File: src/rtl/ps2_key_ctrl.sv
// ps2_key_ctrl: PS/2 scan-code decoder that turns W/S/Up/Down into two paddle direction commands.
// Ports:
//   clk100MHz   - system clock
//   rst_n       - asynchronous active-low reset
//   rx_byte     - last scan-code byte from the PS/2 receiver, stable while rx_done is high
//   rx_done     - byte-complete flag from the receiver, asynchronous to clk100MHz
//   p1_dir      - left paddle: 00 stop, 01 up, 10 down (W/S)
//   p2_dir      - right paddle, same encoding (Up/Down arrows)
//   keys_held   - held-key levels {Down, Up, S, W}
//   timeout_err - one-cycle pulse when a prefix byte is not followed in time
//   pause       - pause toggle state (Space); tied to 0 unless PS2_PAUSE_KEY_EN is defined
// Optional feature macro: PS2_PAUSE_KEY_EN
module ps2_key_ctrl #(
    parameter int TIMEOUT_CYCLES = 100000
) (
    input  logic       clk100MHz,
    input  logic       rst_n,
    input  logic [7:0] rx_byte,
    input  logic       rx_done,
    output logic [1:0] p1_dir,
    output logic [1:0] p2_dir,
    output logic [3:0] keys_held,
    output logic       timeout_err,
    output logic       pause
);
    localparam int CW = (TIMEOUT_CYCLES > 2) ? $clog2(TIMEOUT_CYCLES) : 1;
    localparam logic [CW-1:0] CMAX = CW'(TIMEOUT_CYCLES - 1);
    localparam logic [1:0] S_IDLE    = 2'd0;
    localparam logic [1:0] S_EXT     = 2'd1;
    localparam logic [1:0] S_BRK     = 2'd2;
    localparam logic [1:0] S_EXT_BRK = 2'd3;

    logic          r_s1, r_s2, r_s3;
    logic          r_v1, r_v2, r_arm;
    logic          r_vld;
    logic [7:0]    r_byte;
    logic [1:0]    r_state;
    logic [CW-1:0] r_cnt;
    logic [3:0]    r_held;
    logic          r_err;
    logic          w_edge, w_to, w_make, w_ext;
    logic [1:0]    w_state_nx;
    logic [3:0]    w_held_nx;

    // r_arm only sets once a genuine low sample of rx_done has passed the
    // synchroniser, so a flag already high at reset release is ignored.
    assign w_edge = r_arm & r_s2 & ~r_s3;
    assign w_make = ~r_state[1];
    assign w_ext  = r_state[0];
    // A byte in flight (edge seen or captured) always beats the timeout.
    assign w_to   = (r_state != S_IDLE) && (r_cnt == CMAX) && !w_edge && !r_vld;

    always_ff @(posedge clk100MHz or negedge rst_n) begin
        if (!rst_n) begin
            r_s1   <= 1'b0;
            r_s2   <= 1'b0;
            r_s3   <= 1'b0;
            r_v1   <= 1'b0;
            r_v2   <= 1'b0;
            r_arm  <= 1'b0;
            r_vld  <= 1'b0;
            r_byte <= 8'h00;
        end else begin
            r_s1   <= rx_done;
            r_s2   <= r_s1;
            r_s3   <= r_s2;
            r_v1   <= 1'b1;
            r_v2   <= r_v1;
            r_arm  <= r_arm | (r_v2 & ~r_s2);
            r_vld  <= w_edge;
            if (w_edge)
                r_byte <= rx_byte;
        end
    end

    always_comb begin
        w_state_nx = r_state;
        w_held_nx  = r_held;
        if (r_vld) begin
            if (r_byte == 8'h00 || r_byte == 8'hFF) begin
                w_state_nx = S_IDLE;
                w_held_nx  = 4'b0000;
            end else if (r_byte == 8'hE0) begin
                w_state_nx = S_EXT;
            end else if (r_byte == 8'hF0) begin
                w_state_nx = (r_state == S_IDLE) ? S_BRK : (r_state == S_EXT) ? S_EXT_BRK : r_state;
            end else begin
                w_state_nx = S_IDLE;
                if (!w_ext && r_byte == 8'h1D) w_held_nx[0] = w_make;
                if (!w_ext && r_byte == 8'h1B) w_held_nx[1] = w_make;
                if ( w_ext && r_byte == 8'h75) w_held_nx[2] = w_make;
                if ( w_ext && r_byte == 8'h72) w_held_nx[3] = w_make;
            end
        end else if (w_to) begin
            w_state_nx = S_IDLE;
        end
    end

    always_ff @(posedge clk100MHz or negedge rst_n) begin
        if (!rst_n) begin
            r_state <= S_IDLE;
            r_held  <= 4'b0000;
            r_cnt   <= '0;
            r_err   <= 1'b0;
        end else begin
            r_state <= w_state_nx;
            r_held  <= w_held_nx;
            r_cnt   <= (r_vld || w_to || r_state == S_IDLE) ? '0 : (r_cnt == CMAX) ? r_cnt : r_cnt + 1'b1;
            r_err   <= w_to;
        end
    end

`ifdef PS2_PAUSE_KEY_EN
    logic r_space, r_pause;

    // Space toggles pause on its first make only; typematic repeats are ignored
    // until a break (or an overrun) clears the held flag.
    always_ff @(posedge clk100MHz or negedge rst_n) begin
        if (!rst_n) begin
            r_space <= 1'b0;
            r_pause <= 1'b0;
        end else if (r_vld && (r_byte == 8'h00 || r_byte == 8'hFF)) begin
            r_space <= 1'b0;
        end else if (r_vld && !w_ext && r_byte == 8'h29) begin
            r_space <= w_make;
            r_pause <= r_pause ^ (w_make & ~r_space);
        end
    end

    assign pause = r_pause;
`else
    assign pause = 1'b0;
`endif

    assign keys_held   = r_held;
    assign p1_dir      = {r_held[1] & ~r_held[0], r_held[0] & ~r_held[1]};
    assign p2_dir      = {r_held[3] & ~r_held[2], r_held[2] & ~r_held[3]};
    assign timeout_err = r_err;
endmodule

File: config.mk
export PLATFORM = ihp-sg13g2
export DESIGN_NAME = ps2_key_ctrl
export DESIGN_NICKNAME = d
export VERILOG_FILES = /design/src/rtl/ps2_key_ctrl.sv
export SDC_FILE = /design/constraint.sdc
export NUM_CORES = 1
export LEC_CHECK = 0
export ABC_AREA = 1
export BUFFER_PORTS_ARGS = -buffer_cell sg13g2_buf_2
export CAP_MARGIN = 20
export CORE_ASPECT_RATIO = 0.75
export CORE_MARGIN = 20
export CORE_UTILIZATION = 46
export DETAILED_ROUTE_END_ITERATION = 6
export PLACE_DENSITY = 0.73
export SYNTH_ARGS = -nofsm -noshare
export SYNTH_HDL_FRONTEND = slang
export SYNTH_SLANG_ARGS = --single-unit
export TNS_END_PERCENT = 30
File: constraint.sdc
create_clock -name clk100MHz -period 1 [get_ports clk100MHz]
set_input_delay 0.15 -clock clk100MHz [delete_from_list [all_inputs] [get_ports clk100MHz]]
set_output_delay 0.15 -clock clk100MHz [all_outputs]
set_load 0.1 [all_outputs]
==> impl_results.md, run 1 <==
- Outcome: finished, violations left
- Failing checks: negative setup slack
- CP required: 1.12 ns
- Rows: 19
- Post-layout min period: 1.135 ns
- Sw Ratio: 0.2572
- Top-level I/O count: 21
- Total power: 3.820 mW
- Most frequent cell after synthesis: dfrbpq_1
- Final WS setup: -0.1350 ns
- DP Area: 4064 sq um
- Skew-Pair Late Insertion Delay: 0.23 ns
- Hold Path Depth: 3
- Clock Skew: 0.007419 ns
- Starting Density: 0.4805
- Clock tree buffer depth: 2
- Global-route wire length before repair: 10.23 mm
- Tightest Hold Check Type: in2reg
- Post-synthesis sequential area ratio: 0.5571
- Clock power frac: 0.203
- Vias in the first global route: 1755
- Gate power share: 0.191
- Max H-tree Level: 3
- Hold path startpoint: rx_byte[4]
- RSZ-0062 raised after global routing: true
- Synth area leader: dfrbpq_1
- Setup CP Type: reg2reg
- Wirelength per Cell: 19.23 um
- Clk root buf: buf_4
- Final hold violations: 0
- Die Span Y: 114.8 um
- Worst-case reg-to-reg path depth: 9
- Worst r2r src: r_cnt[0]$_DFFE_PN0P_
- Clock transition at path regs: 0.05 ns
- Core box area: 7136 sq um
- Pins over their fanout limit: 0
- Startpoint Class: flop
- Sequential cell fraction of total power: 0.606
- FMAX: 881.1 MHz
- Ys flop type: dfrbpq_1
- Drt first pass iters: 4
- Fin area: 4454 sq um
- Synthesized cell area: 3429 sq um
- Die width: 139.7 um
- Share of layout cells above drive strength 1: 0.2767
- Int Pwr: 2.837 mW
- I/O Buffers: 19
- Endpoint of the worst hold path: r_byte[4]$_DFFE_PN0P_
- Slew @ Worst Pin: 0.2391 ns
- Nets: 324
- HPWL after detailed placement: 4.526 mm
- Endpoints failing setup: 22
- Synth top area share: 0.5571
- Commonest cells post-synth: dfrbpq_1 (39), nor2_1 (36), inv_1 (25), nand2_1 (25), nor3_1 (16)
- YS warnings: 1
- Power Density: 857.6 nW/um^2
- Post-Syn Instances: 214
- Critical path peak fanout: 3
- DIE AREA: 16030 sq um
- Via-per-instance ratio: 5.179
- # diodes: 0
- Synth area leaders: dfrbpq_1 (56%), nor2_1 (7.6%), nand2_1 (5.3%)
- P_leak: 185.9 nW
- Via Count: 1647
- CP endpoint kind: flop
- Number of DRC markers in iteration 0: 56
- Num CTS Buffers: 9
- Syn nets: 225
- WP data arrival: 1.25 ns
- Slew HR: 0.9046
- Worst reg2reg setup slack: -0.13 ns
- Placed Instances: 290
- Routed Antenna Nets: 0
- Worst r2r dst: r_cnt[15]$_DFFE_PN0P_
- Largest net degree at the start of global routing: 9
- Tapcell count: 0
- Area delta synth->final: 29.89%
- Setup TNS Final: -1.230 ns
- Post-Layout Cell Count: 318
- Residual DRC count: 0
- Cell variety after synth: 28
- Max-slew violations: 0
- Antenna violations before repair: 0
- Total GRT Usage: 0.05806
- Max Cap Viol: 0
- Clock sinks: 39
- Final WL: 6.114 mm
- Worst vdd ir: 7.727 mV
- Sw Pwr: 0.9826 mW
- CTS tree: built
- Final cycle utilization of the critical path: 1.135
- Remaining global-route overflow: 0
- Seq cells post-synth: 39
- Final GP Congestion: 0.4653
- Avg Inst Size Synth: 16.02 sq um
- FILL cells: 398
==> through the flow <==
stage	util	setup WS, ns	hold slack (ns)
after floorplan	-	-0.03547	0.1822
after global placement	0.5695	-0.09054	0.1848
after detailed placement	0.5695	-0.1128	0.1940
after CTS	0.6201	-0.09678	0.07590
after global routing	0.6242	-0.1899	0.07476
final	0.6242	-0.1350	0.09140
==> how the worst max path moves through the flow <==
stage                     cells past startpoint            startpoint                    end
after global routing                          9  r_cnt[0]$_DFFE_PN0P_  r_cnt[15]$_DFFE_PN0P_
after global placement                        7  r_cnt[1]$_DFFE_PN0P_  r_cnt[15]$_DFFE_PN0P_
final                                         9  r_cnt[0]$_DFFE_PN0P_  r_cnt[15]$_DFFE_PN0P_
after CTS                                     9  r_cnt[0]$_DFFE_PN0P_  r_cnt[13]$_DFFE_PN0P_
after floorplan                               7  r_cnt[1]$_DFFE_PN0P_  r_cnt[15]$_DFFE_PN0P_
after detailed placement                      7  r_cnt[0]$_DFFE_PN0P_  r_cnt[15]$_DFFE_PN0P_
==> power groups by stage <==
| stage | Clock [mW] | Combinational [mW] | Sequential, mW |
|---|---|---|---|
| final | 0.775 | 0.731 | 2.31 |
| after CTS | 0.797 | 0.732 | 2.31 |
| after global routing | 0.853 | 0.766 | 2.32 |
| after global placement | 0 | 0.717 | 2.33 |
| after floorplan | 0 | 0.342 | 2.52 |
| after detailed placement | 0 | 0.724 | 2.33 |
==> state kept, by name, summed over array words and instances (netlist names) <==
name         count
timeout_err      1
r_s2             1
r_s1             1
r_vld            1
r_cnt           17
r_s3             1
r_state          2
r_v1             1
r_v2             1
r_byte           8
r_arm            1
keys_held        4
==> logic make-up (layout without fill, tap and decap cells) <==
kind of cell | count (synthesis) | count (layout) | synth area share
and+or+nand+nor | 119 | 119 | 0.2995
DFF | 39 | 39 | 0.5571
buffers and inverters | 30 | 134 | 0.05556
AOI/OAI and AO/OA | 15 | 15 | 0.04126
xor gates and xnor gates | 5 | 5 | 0.02116
muxes | 4 | 4 | 0.02116
other | 2 | 2 | 0.004233
==> timing repair <==
action | 4_1_cts | 5_1_grt
setup buffers | 10 | 1
endpoints found under the setup margin | 22 | 27
hold buffers | 1 | 0
endpoints found under the hold margin | 1 | 0
pin swaps | 8 | 5
resized for setup | 28 | 6
==> cell usage in the layout, fill, tap and decap left out, types with 2 or more instances in the layout <==
cell	count
a21oi_1	9
o21ai_1	4
and2_2	2
nor2b_1	3
dfrbpq_2	15
nand2_2	9
nand2_1	20
nand3_1	10
nand4_1	4
buf_1	68
nor2_2	8
dfrbpq_1	24
buf_8	2
nand3b_1	2
and2_1	2
buf_2	26
nor2_1	28
mux2_1	4
buf_4	10
nor3_1	14
inv_1	26
nor3_2	5
nor2b_2	9
xnor2_1	4
==> worst max-delay path, cell delays in order (launching register included) <==
cell and delay, ns:
dfrbpq_2 0.20, nand2_2 0.07, nor3_2 0.13, nand4_1 0.13, buf_2 0.11, nor3_2 0.10
buf_2 0.11, nand2_2 0.05, nand2_2 0.03, nor2b_2 0.08
==> layout make-up <==
cell class                      count  area (sq um)  area share
Clock inverter                      1         5.443    0.001222
Multi-Input combinational cell    143          1415      0.3177
Clock buffer                       15         174.2     0.03910
Inverter                           26         143.3     0.03218
Sequential cell                    39          1938      0.4350
Timing Repair Buffer               92         763.9      0.1715
Tie cell                            2         14.52    0.003259
==> metal layers <==
layer   share of wire  wire length [um]  GRT usage
Metal5              0                 0          0
Metal3           0.43              2656    0.08914
Metal4          0.032               198   0.004308
Metal2           0.53              3258     0.1486
Note: power is estimated with default switching activity, not from simulation.
==> run 2: changes to the inputs <==
--- a/config.mk
+++ b/config.mk
@@ -13,6 +13,7 @@
 export CORE_UTILIZATION = 46
 export DETAILED_ROUTE_END_ITERATION = 6
 export PLACE_DENSITY = 0.73
+export RECOVER_POWER = 100
 export SYNTH_ARGS = -nofsm -noshare
 export SYNTH_HDL_FRONTEND = slang
 export SYNTH_SLANG_ARGS = --single-unit
==> impl_results.md, run 2 (synthesis gave the netlist of run 1 again) <==
- Clock tree buffer depth: 2
- Global-route wire length before repair: 10.23 mm
- Tightest Hold Check Type: in2reg
- Remaining global-route overflow: 0
- Die width: 139.7 um
- Final hold violations: 0
- Critical path peak fanout: 3
- Residual DRC count: 0
- Largest register by flop count: r_cnt
- Worst path slowest cell: dfrbpq_2
- Worst r2r src: r_cnt[0]$_DFFE_PN0P_
- CP endpoint: r_cnt[15]$_DFFE_PN0P_
- Drt first pass iters: 4
- Total GRT Usage: 0.05806
- P_leak: 186.0 nW
- Setup CP Type: reg2reg
- FMAX: 880.9 MHz
- Max-slew violations: 0
- CP max stage delay: 0.20 ns
- Clock Skew: 0.008302 ns
- WP data arrival: 1.25 ns
- I/O Buffers: 19
- Largest net degree at the start of global routing: 9
- Vias in the first global route: 1755
- Share of layout cells above drive strength 1: 0.2516
- Clock sinks: 39
- Core box area: 7136 sq um
- Failing checks: negative setup slack
- Antenna violations before repair: 0
- Via-per-instance ratio: 5.226
- Final cycle utilization of the critical path: 1.135
- Final GP Congestion: 0.4653
- Finished Core Util: 0.6201
- Largest register FFs: 17
- Startpoint Class: flop
- CP required: 1.12 ns
- Most common cell after layout, fill and taps aside: buf_1
- Routed Antenna Nets: 0
- Dpl ws: -0.1128 ns
- Clk root buf: buf_4
- Worst r2r dst: r_cnt[15]$_DFFE_PN0P_
- Setup TNS Final: -1.247 ns
- Most frequent cells in the layout: buf_1 (72), nor2_1 (28), dfrbpq_1 (28)
- Nets: 324
- Post-layout min period: 1.135 ns
- Starting Density: 0.4805
- Clock transition at path regs: 0.05 ns
- Worst-case reg-to-reg path depth: 9
- Max Cap Viol: 0
- CP dominant cell by count: nand2_2
- Die Span Y: 114.8 um
- RSZ-0062 raised after global routing: true
- Slew HR: 0.9045
- Endpoints failing setup: 23
- Worst reg2reg setup slack: -0.14 ns
- CP endpoint kind: flop
- Pins over their fanout limit: 0
- Final WL: 6.116 mm
- Critical Path Start: r_cnt[0]$_DFFE_PN0P_
- Slew @ Worst Pin: 0.2395 ns
- Worst vdd ir: 7.795 mV
- Tapcell count: 0
- Max H-tree Level: 3
- CTS tree: built
- Skew-Pair Late Insertion Delay: 0.23 ns
- CP cell instances: nand2_2 > nor3_2 > nand4_1 > buf_2 > nor3_2 > buf_2 > nand2_2 > nand2_2 > nor2b_2
- Total power: 3.806 mW
- Top-level I/O count: 21
- DIE AREA: 16030 sq um
- Power Density: 860.0 nW/um^2
- Via Count: 1662
- Rows: 19
- Num CTS Buffers: 9
- HPWL after detailed placement: 4.526 mm
- Area delta synth->final: 29.05%
- # diodes: 0
- Number of DRC markers in iteration 0: 56
- Outcome: finished, violations left
- Final WS setup: -0.1352 ns
- Wirelength per Cell: 19.23 um
==> run 2: worst min-delay path by stage <==
stage,cells past startpoint,endpoint,startpoint
2_1_floorplan,0,r_s1$_DFF_PN0_,rx_done
3_3_place_gp,0,r_s2$_DFF_PN0_,r_s1$_DFF_PN0_
3_5_place_dp,0,r_v2$_DFF_PN0_,r_v1$_DFF_PN0_
4_1_cts,3,r_byte[4]$_DFFE_PN0P_,rx_byte[4]
5_1_grt,3,r_byte[4]$_DFFE_PN0P_,rx_byte[4]
6_report,3,r_byte[4]$_DFFE_PN0P_,rx_byte[4]
==> run 2: critical path: cells and delay by family, from the launching register on <==
family                 cells  cell delay (ns)
buffers and inverters      2             0.22
flip-flops                 1             0.20
AND/OR/NAND/NOR            7             0.59
==> run 2: layer usage <==
layer / vias to the layer above / GRT usage / share of wire / routed length [um]
Metal5: - / 0 / 0 / 0
Metal4: 0 / 0.004308 / 0.040 / 243
Metal3: 28 / 0.08914 / 0.44 / 2674
Metal2: 710 / 0.1486 / 0.52 / 3199
Metal1: 924 / - / - / -
==> run 2: power breakdown <==
part / switching [mW] / internal [mW]
Sequential: 0.0643 / 2.24
Combinational: 0.543 / 0.183
Clock: 0.378 / 0.400
Total: 0.985 / 2.82
==> run 2: layout make-up <==
class	count	area, sq um
Fill cell	405	2711
Clock inverter	1	5.443
Sequential cell	39	1931
Tie cell	2	14.52
Clock buffer	15	174.2
Timing Repair Buffer	92	742.1
Multi-Input combinational cell	143	1415
Inverter	26	143.3
==> run 2: what timing repair did <==
action	CTS	global route
hold buffers	1	0
endpoints found under the setup margin	22	27
pin swaps	8	5
gates resized for setup	28	6
setup buffers	10	1
hold endpoints to repair	1	0
==> run 2: per-stage QoR <==
| stage | hold WS, ns | cells | instance area [sq um] |
|---|---|---|---|
| finish | 0.09073 | 318 | 4425 |
| global placement | 0.1848 | 290 | 4064 |
| CTS | 0.07590 | 317 | 4425 |
| floorplan | 0.1822 | 214 | 3451 |
| detailed placement | 0.1940 | 290 | 4064 |
| global route | 0.07476 | 318 | 4425 |
==> run 3: changes to the inputs <==
--- a/config.mk
+++ b/config.mk
@@ -12,8 +12,10 @@
 export CORE_MARGIN = 20
 export CORE_UTILIZATION = 46
 export DETAILED_ROUTE_END_ITERATION = 6
+export MAX_ROUTING_LAYER = Metal4
 export PLACE_DENSITY = 0.73
 export RECOVER_POWER = 100
+export SETUP_SLACK_MARGIN = 0.15
 export SYNTH_ARGS = -nofsm -noshare
 export SYNTH_HDL_FRONTEND = slang
 export SYNTH_SLANG_ARGS = --single-unit
==> impl_results.md, run 3 (synthesis gave the netlist of run 1 again) <==
- Final WL: 6.339 mm
- Max Cap Viol: 0
- P_leak: 187.9 nW
- Worst r2r src: r_cnt[6]$_DFFE_PN0P_
- Residual DRC count: 0
- Most frequent cells in the layout: buf_1 (75), nor2_1 (27), dfrbpq_1 (25)
- Clock tree buffer depth: 2
- Worst-case reg-to-reg path depth: 8
- Starting Density: 0.4805
- Total power: 3.872 mW
- Wirelength per Cell: 19.81 um
- Most common cell after layout, fill and taps aside: buf_1
- Largest register FFs: 17
- Worst reg2reg setup slack: -0.15 ns
- Setup CP Type: reg2reg
- Nets: 326
- Slew HR: 0.8323
- Remaining global-route overflow: 0
- Final GP Congestion: 0.5846
- Post-Layout Cell Count: 320
- Tightest Hold Check Type: in2reg
- Metal4 routed WL: 116 um
- Antenna violations before repair: 0
- Total GRT Usage: 0.08232
- # diodes: 0
- Final hold violations: 0
- I/O Buffers: 19
- FILL cells: 366
- Slew @ Worst Pin: 0.4205 ns
- CP required: 1.12 ns
- Hold path startpoint: rx_byte[0]
- Failing checks: negative setup slack
- Power Density: 852.7 nW/um^2
- Die Span Y: 114.8 um
- Number of DRC markers in iteration 0: 51
- Max-slew violations: 0
- Max H-tree Level: 3
- Endpoints failing setup: 22
- Critical Path Start: r_cnt[6]$_DFFE_PN0P_
- Placed Instances: 294
- WHS: 0.1012 ns
- CTS tree: built
- Crit path buf inv count: 1
- Wl on Metal2: 3.305 mm
- Num CTS Buffers: 9
- DIE AREA: 16030 sq um
- Skew-Pair Late Insertion Delay: 0.23 ns
- CP Depth: 8
- Vias in the first global route: 1817
- FMAX: 869.7 MHz
- Area delta synth->final: 32.43%
- Startpoint Class: flop
- Largest register by flop count: r_cnt
- Share of layout cells above drive strength 1: 0.2938
- Finished Core Util: 0.6364
- Rows: 19
- Via Count: 1713
- DP Area: 4117 sq um
- Drt first pass iters: 4
- Post-layout min period: 1.150 ns
- Worst vdd ir: 12.62 mV
- Global-route wire length before repair: 10.45 mm
- Worst r2r dst: r_cnt[13]$_DFFE_PN0P_
- Largest net degree at the start of global routing: 9
- Fin area: 4541 sq um
- Worst path slowest cell: dfrbpq_1
- Critical path peak fanout: 4
- Top-level I/O count: 21
- Via-per-instance ratio: 5.353
- HPWL after detailed placement: 4.655 mm
- Pins over their fanout limit: 0
- RSZ-0062 raised after global routing: true
- CP endpoint: r_cnt[13]$_DFFE_PN0P_
- Final cycle utilization of the critical path: 1.150
- Core box area: 7136 sq um
- Family with the most delay on the worst path: simple AND/OR/NAND/NOR gates
- CP endpoint kind: flop
- Clock transition at path regs: 0.04 ns
- Clk root buf: buf_4
- WP data arrival: 1.27 ns
- Clock Skew: 0.009686 ns
- Final WS setup: -0.1498 ns
- Wire length on Metal3: 2.918 mm
- CP max stage delay: 0.21 ns
- Outcome: finished, violations left
- Die width: 139.7 um
- Routed Antenna Nets: 0
- Tapcell count: 0
- CP cell instances: nand2_1 > nor2b_2 > nand3_1 > nor3_2 > nand3_1 > nor2b_2 > buf_1 > nor3_1
- Clock sinks: 39
## run 3: cell count changes in the layout (fill, tap and decap cells not counted), moves of 3 or more
cell	delta
a21oi_1	-3
a21oi_2	+3
buf_1	+3
buf_2	-5
dfrbpq_1	-3
dfrbpq_2	+3
inv_1	-3
inv_2	+3
nor3_1	-4
nor3_2	+4
## run 3: repair_timing
item                                    4_1_cts  5_1_grt
pin swaps                                    19       23
endpoints found under the hold margin         0        1
endpoints found under the setup margin       33       36
gates resized for setup                      28       26
hold buffers                                  0        1
gates cloned                                  0        0
setup buffers                                 5        4
## run 3: area by class of cell
class,count,area [sq um],area share
tie cells,2,14.52,0.003196
repair buffers,94,794.7,0.1750
inverters,26,148.8,0.03276
multi-input cells,143,1468,0.3232
clock inverters,1,5.443,0.001199
clock buffers,15,174.2,0.03835
flip-flops and latches,39,1936,0.4263
## run 3: metal layers
| layer | track usage | up-vias | part of all wire |
|---|---|---|---|
| Metal2 | 0.1394 | 763 | 0.52 |
| Metal3 | 0.1003 | 21 | 0.46 |
| Metal5 | - | - | 0 |
| Metal1 | - | 929 | - |
| Metal4 | 0 | 0 | 0.018 |
## run 3: worst min-delay path by stage
stage / end / cells past startpoint
after global routing: r_byte[7]$_DFFE_PN0P_ / 3
after floorplan: r_s1$_DFF_PN0_ / 0
final: r_byte[0]$_DFFE_PN0P_ / 3
after CTS: r_s1$_DFF_PN0_ / 1
after global placement: r_v2$_DFF_PN0_ / 0
after detailed placement: r_v2$_DFF_PN0_ / 0
## run 3: worst reg2reg max path, stage delays in order, from the launching register on
cell and delay, ns:
dfrbpq_1 0.21, nand2_1 0.07, nor2b_2 0.06, nand3_1 0.14
nor3_2 0.13, nand3_1 0.18, nor2b_2 0.11, buf_1 0.09
nor3_1 0.04
## run 3: power breakdown
| part | switching [mW] | internal (mW) |
|---|---|---|
| logic | 0.561 | 0.223 |
| clock network | 0.371 | 0.400 |
| registers | 0.0694 | 2.25 |
| total | 1.00 | 2.87 |
## run 3: metrics by stage
step	setup TNS, ns	setup WS, ns
2_1_floorplan	-0.04390	-0.02529
3_3_place_gp	-1.430	-0.08185
3_5_place_dp	-1.911	-0.1336
4_1_cts	-1.548	-0.1346
5_1_grt	-3.924	-0.2389
6_report	-1.415	-0.1498
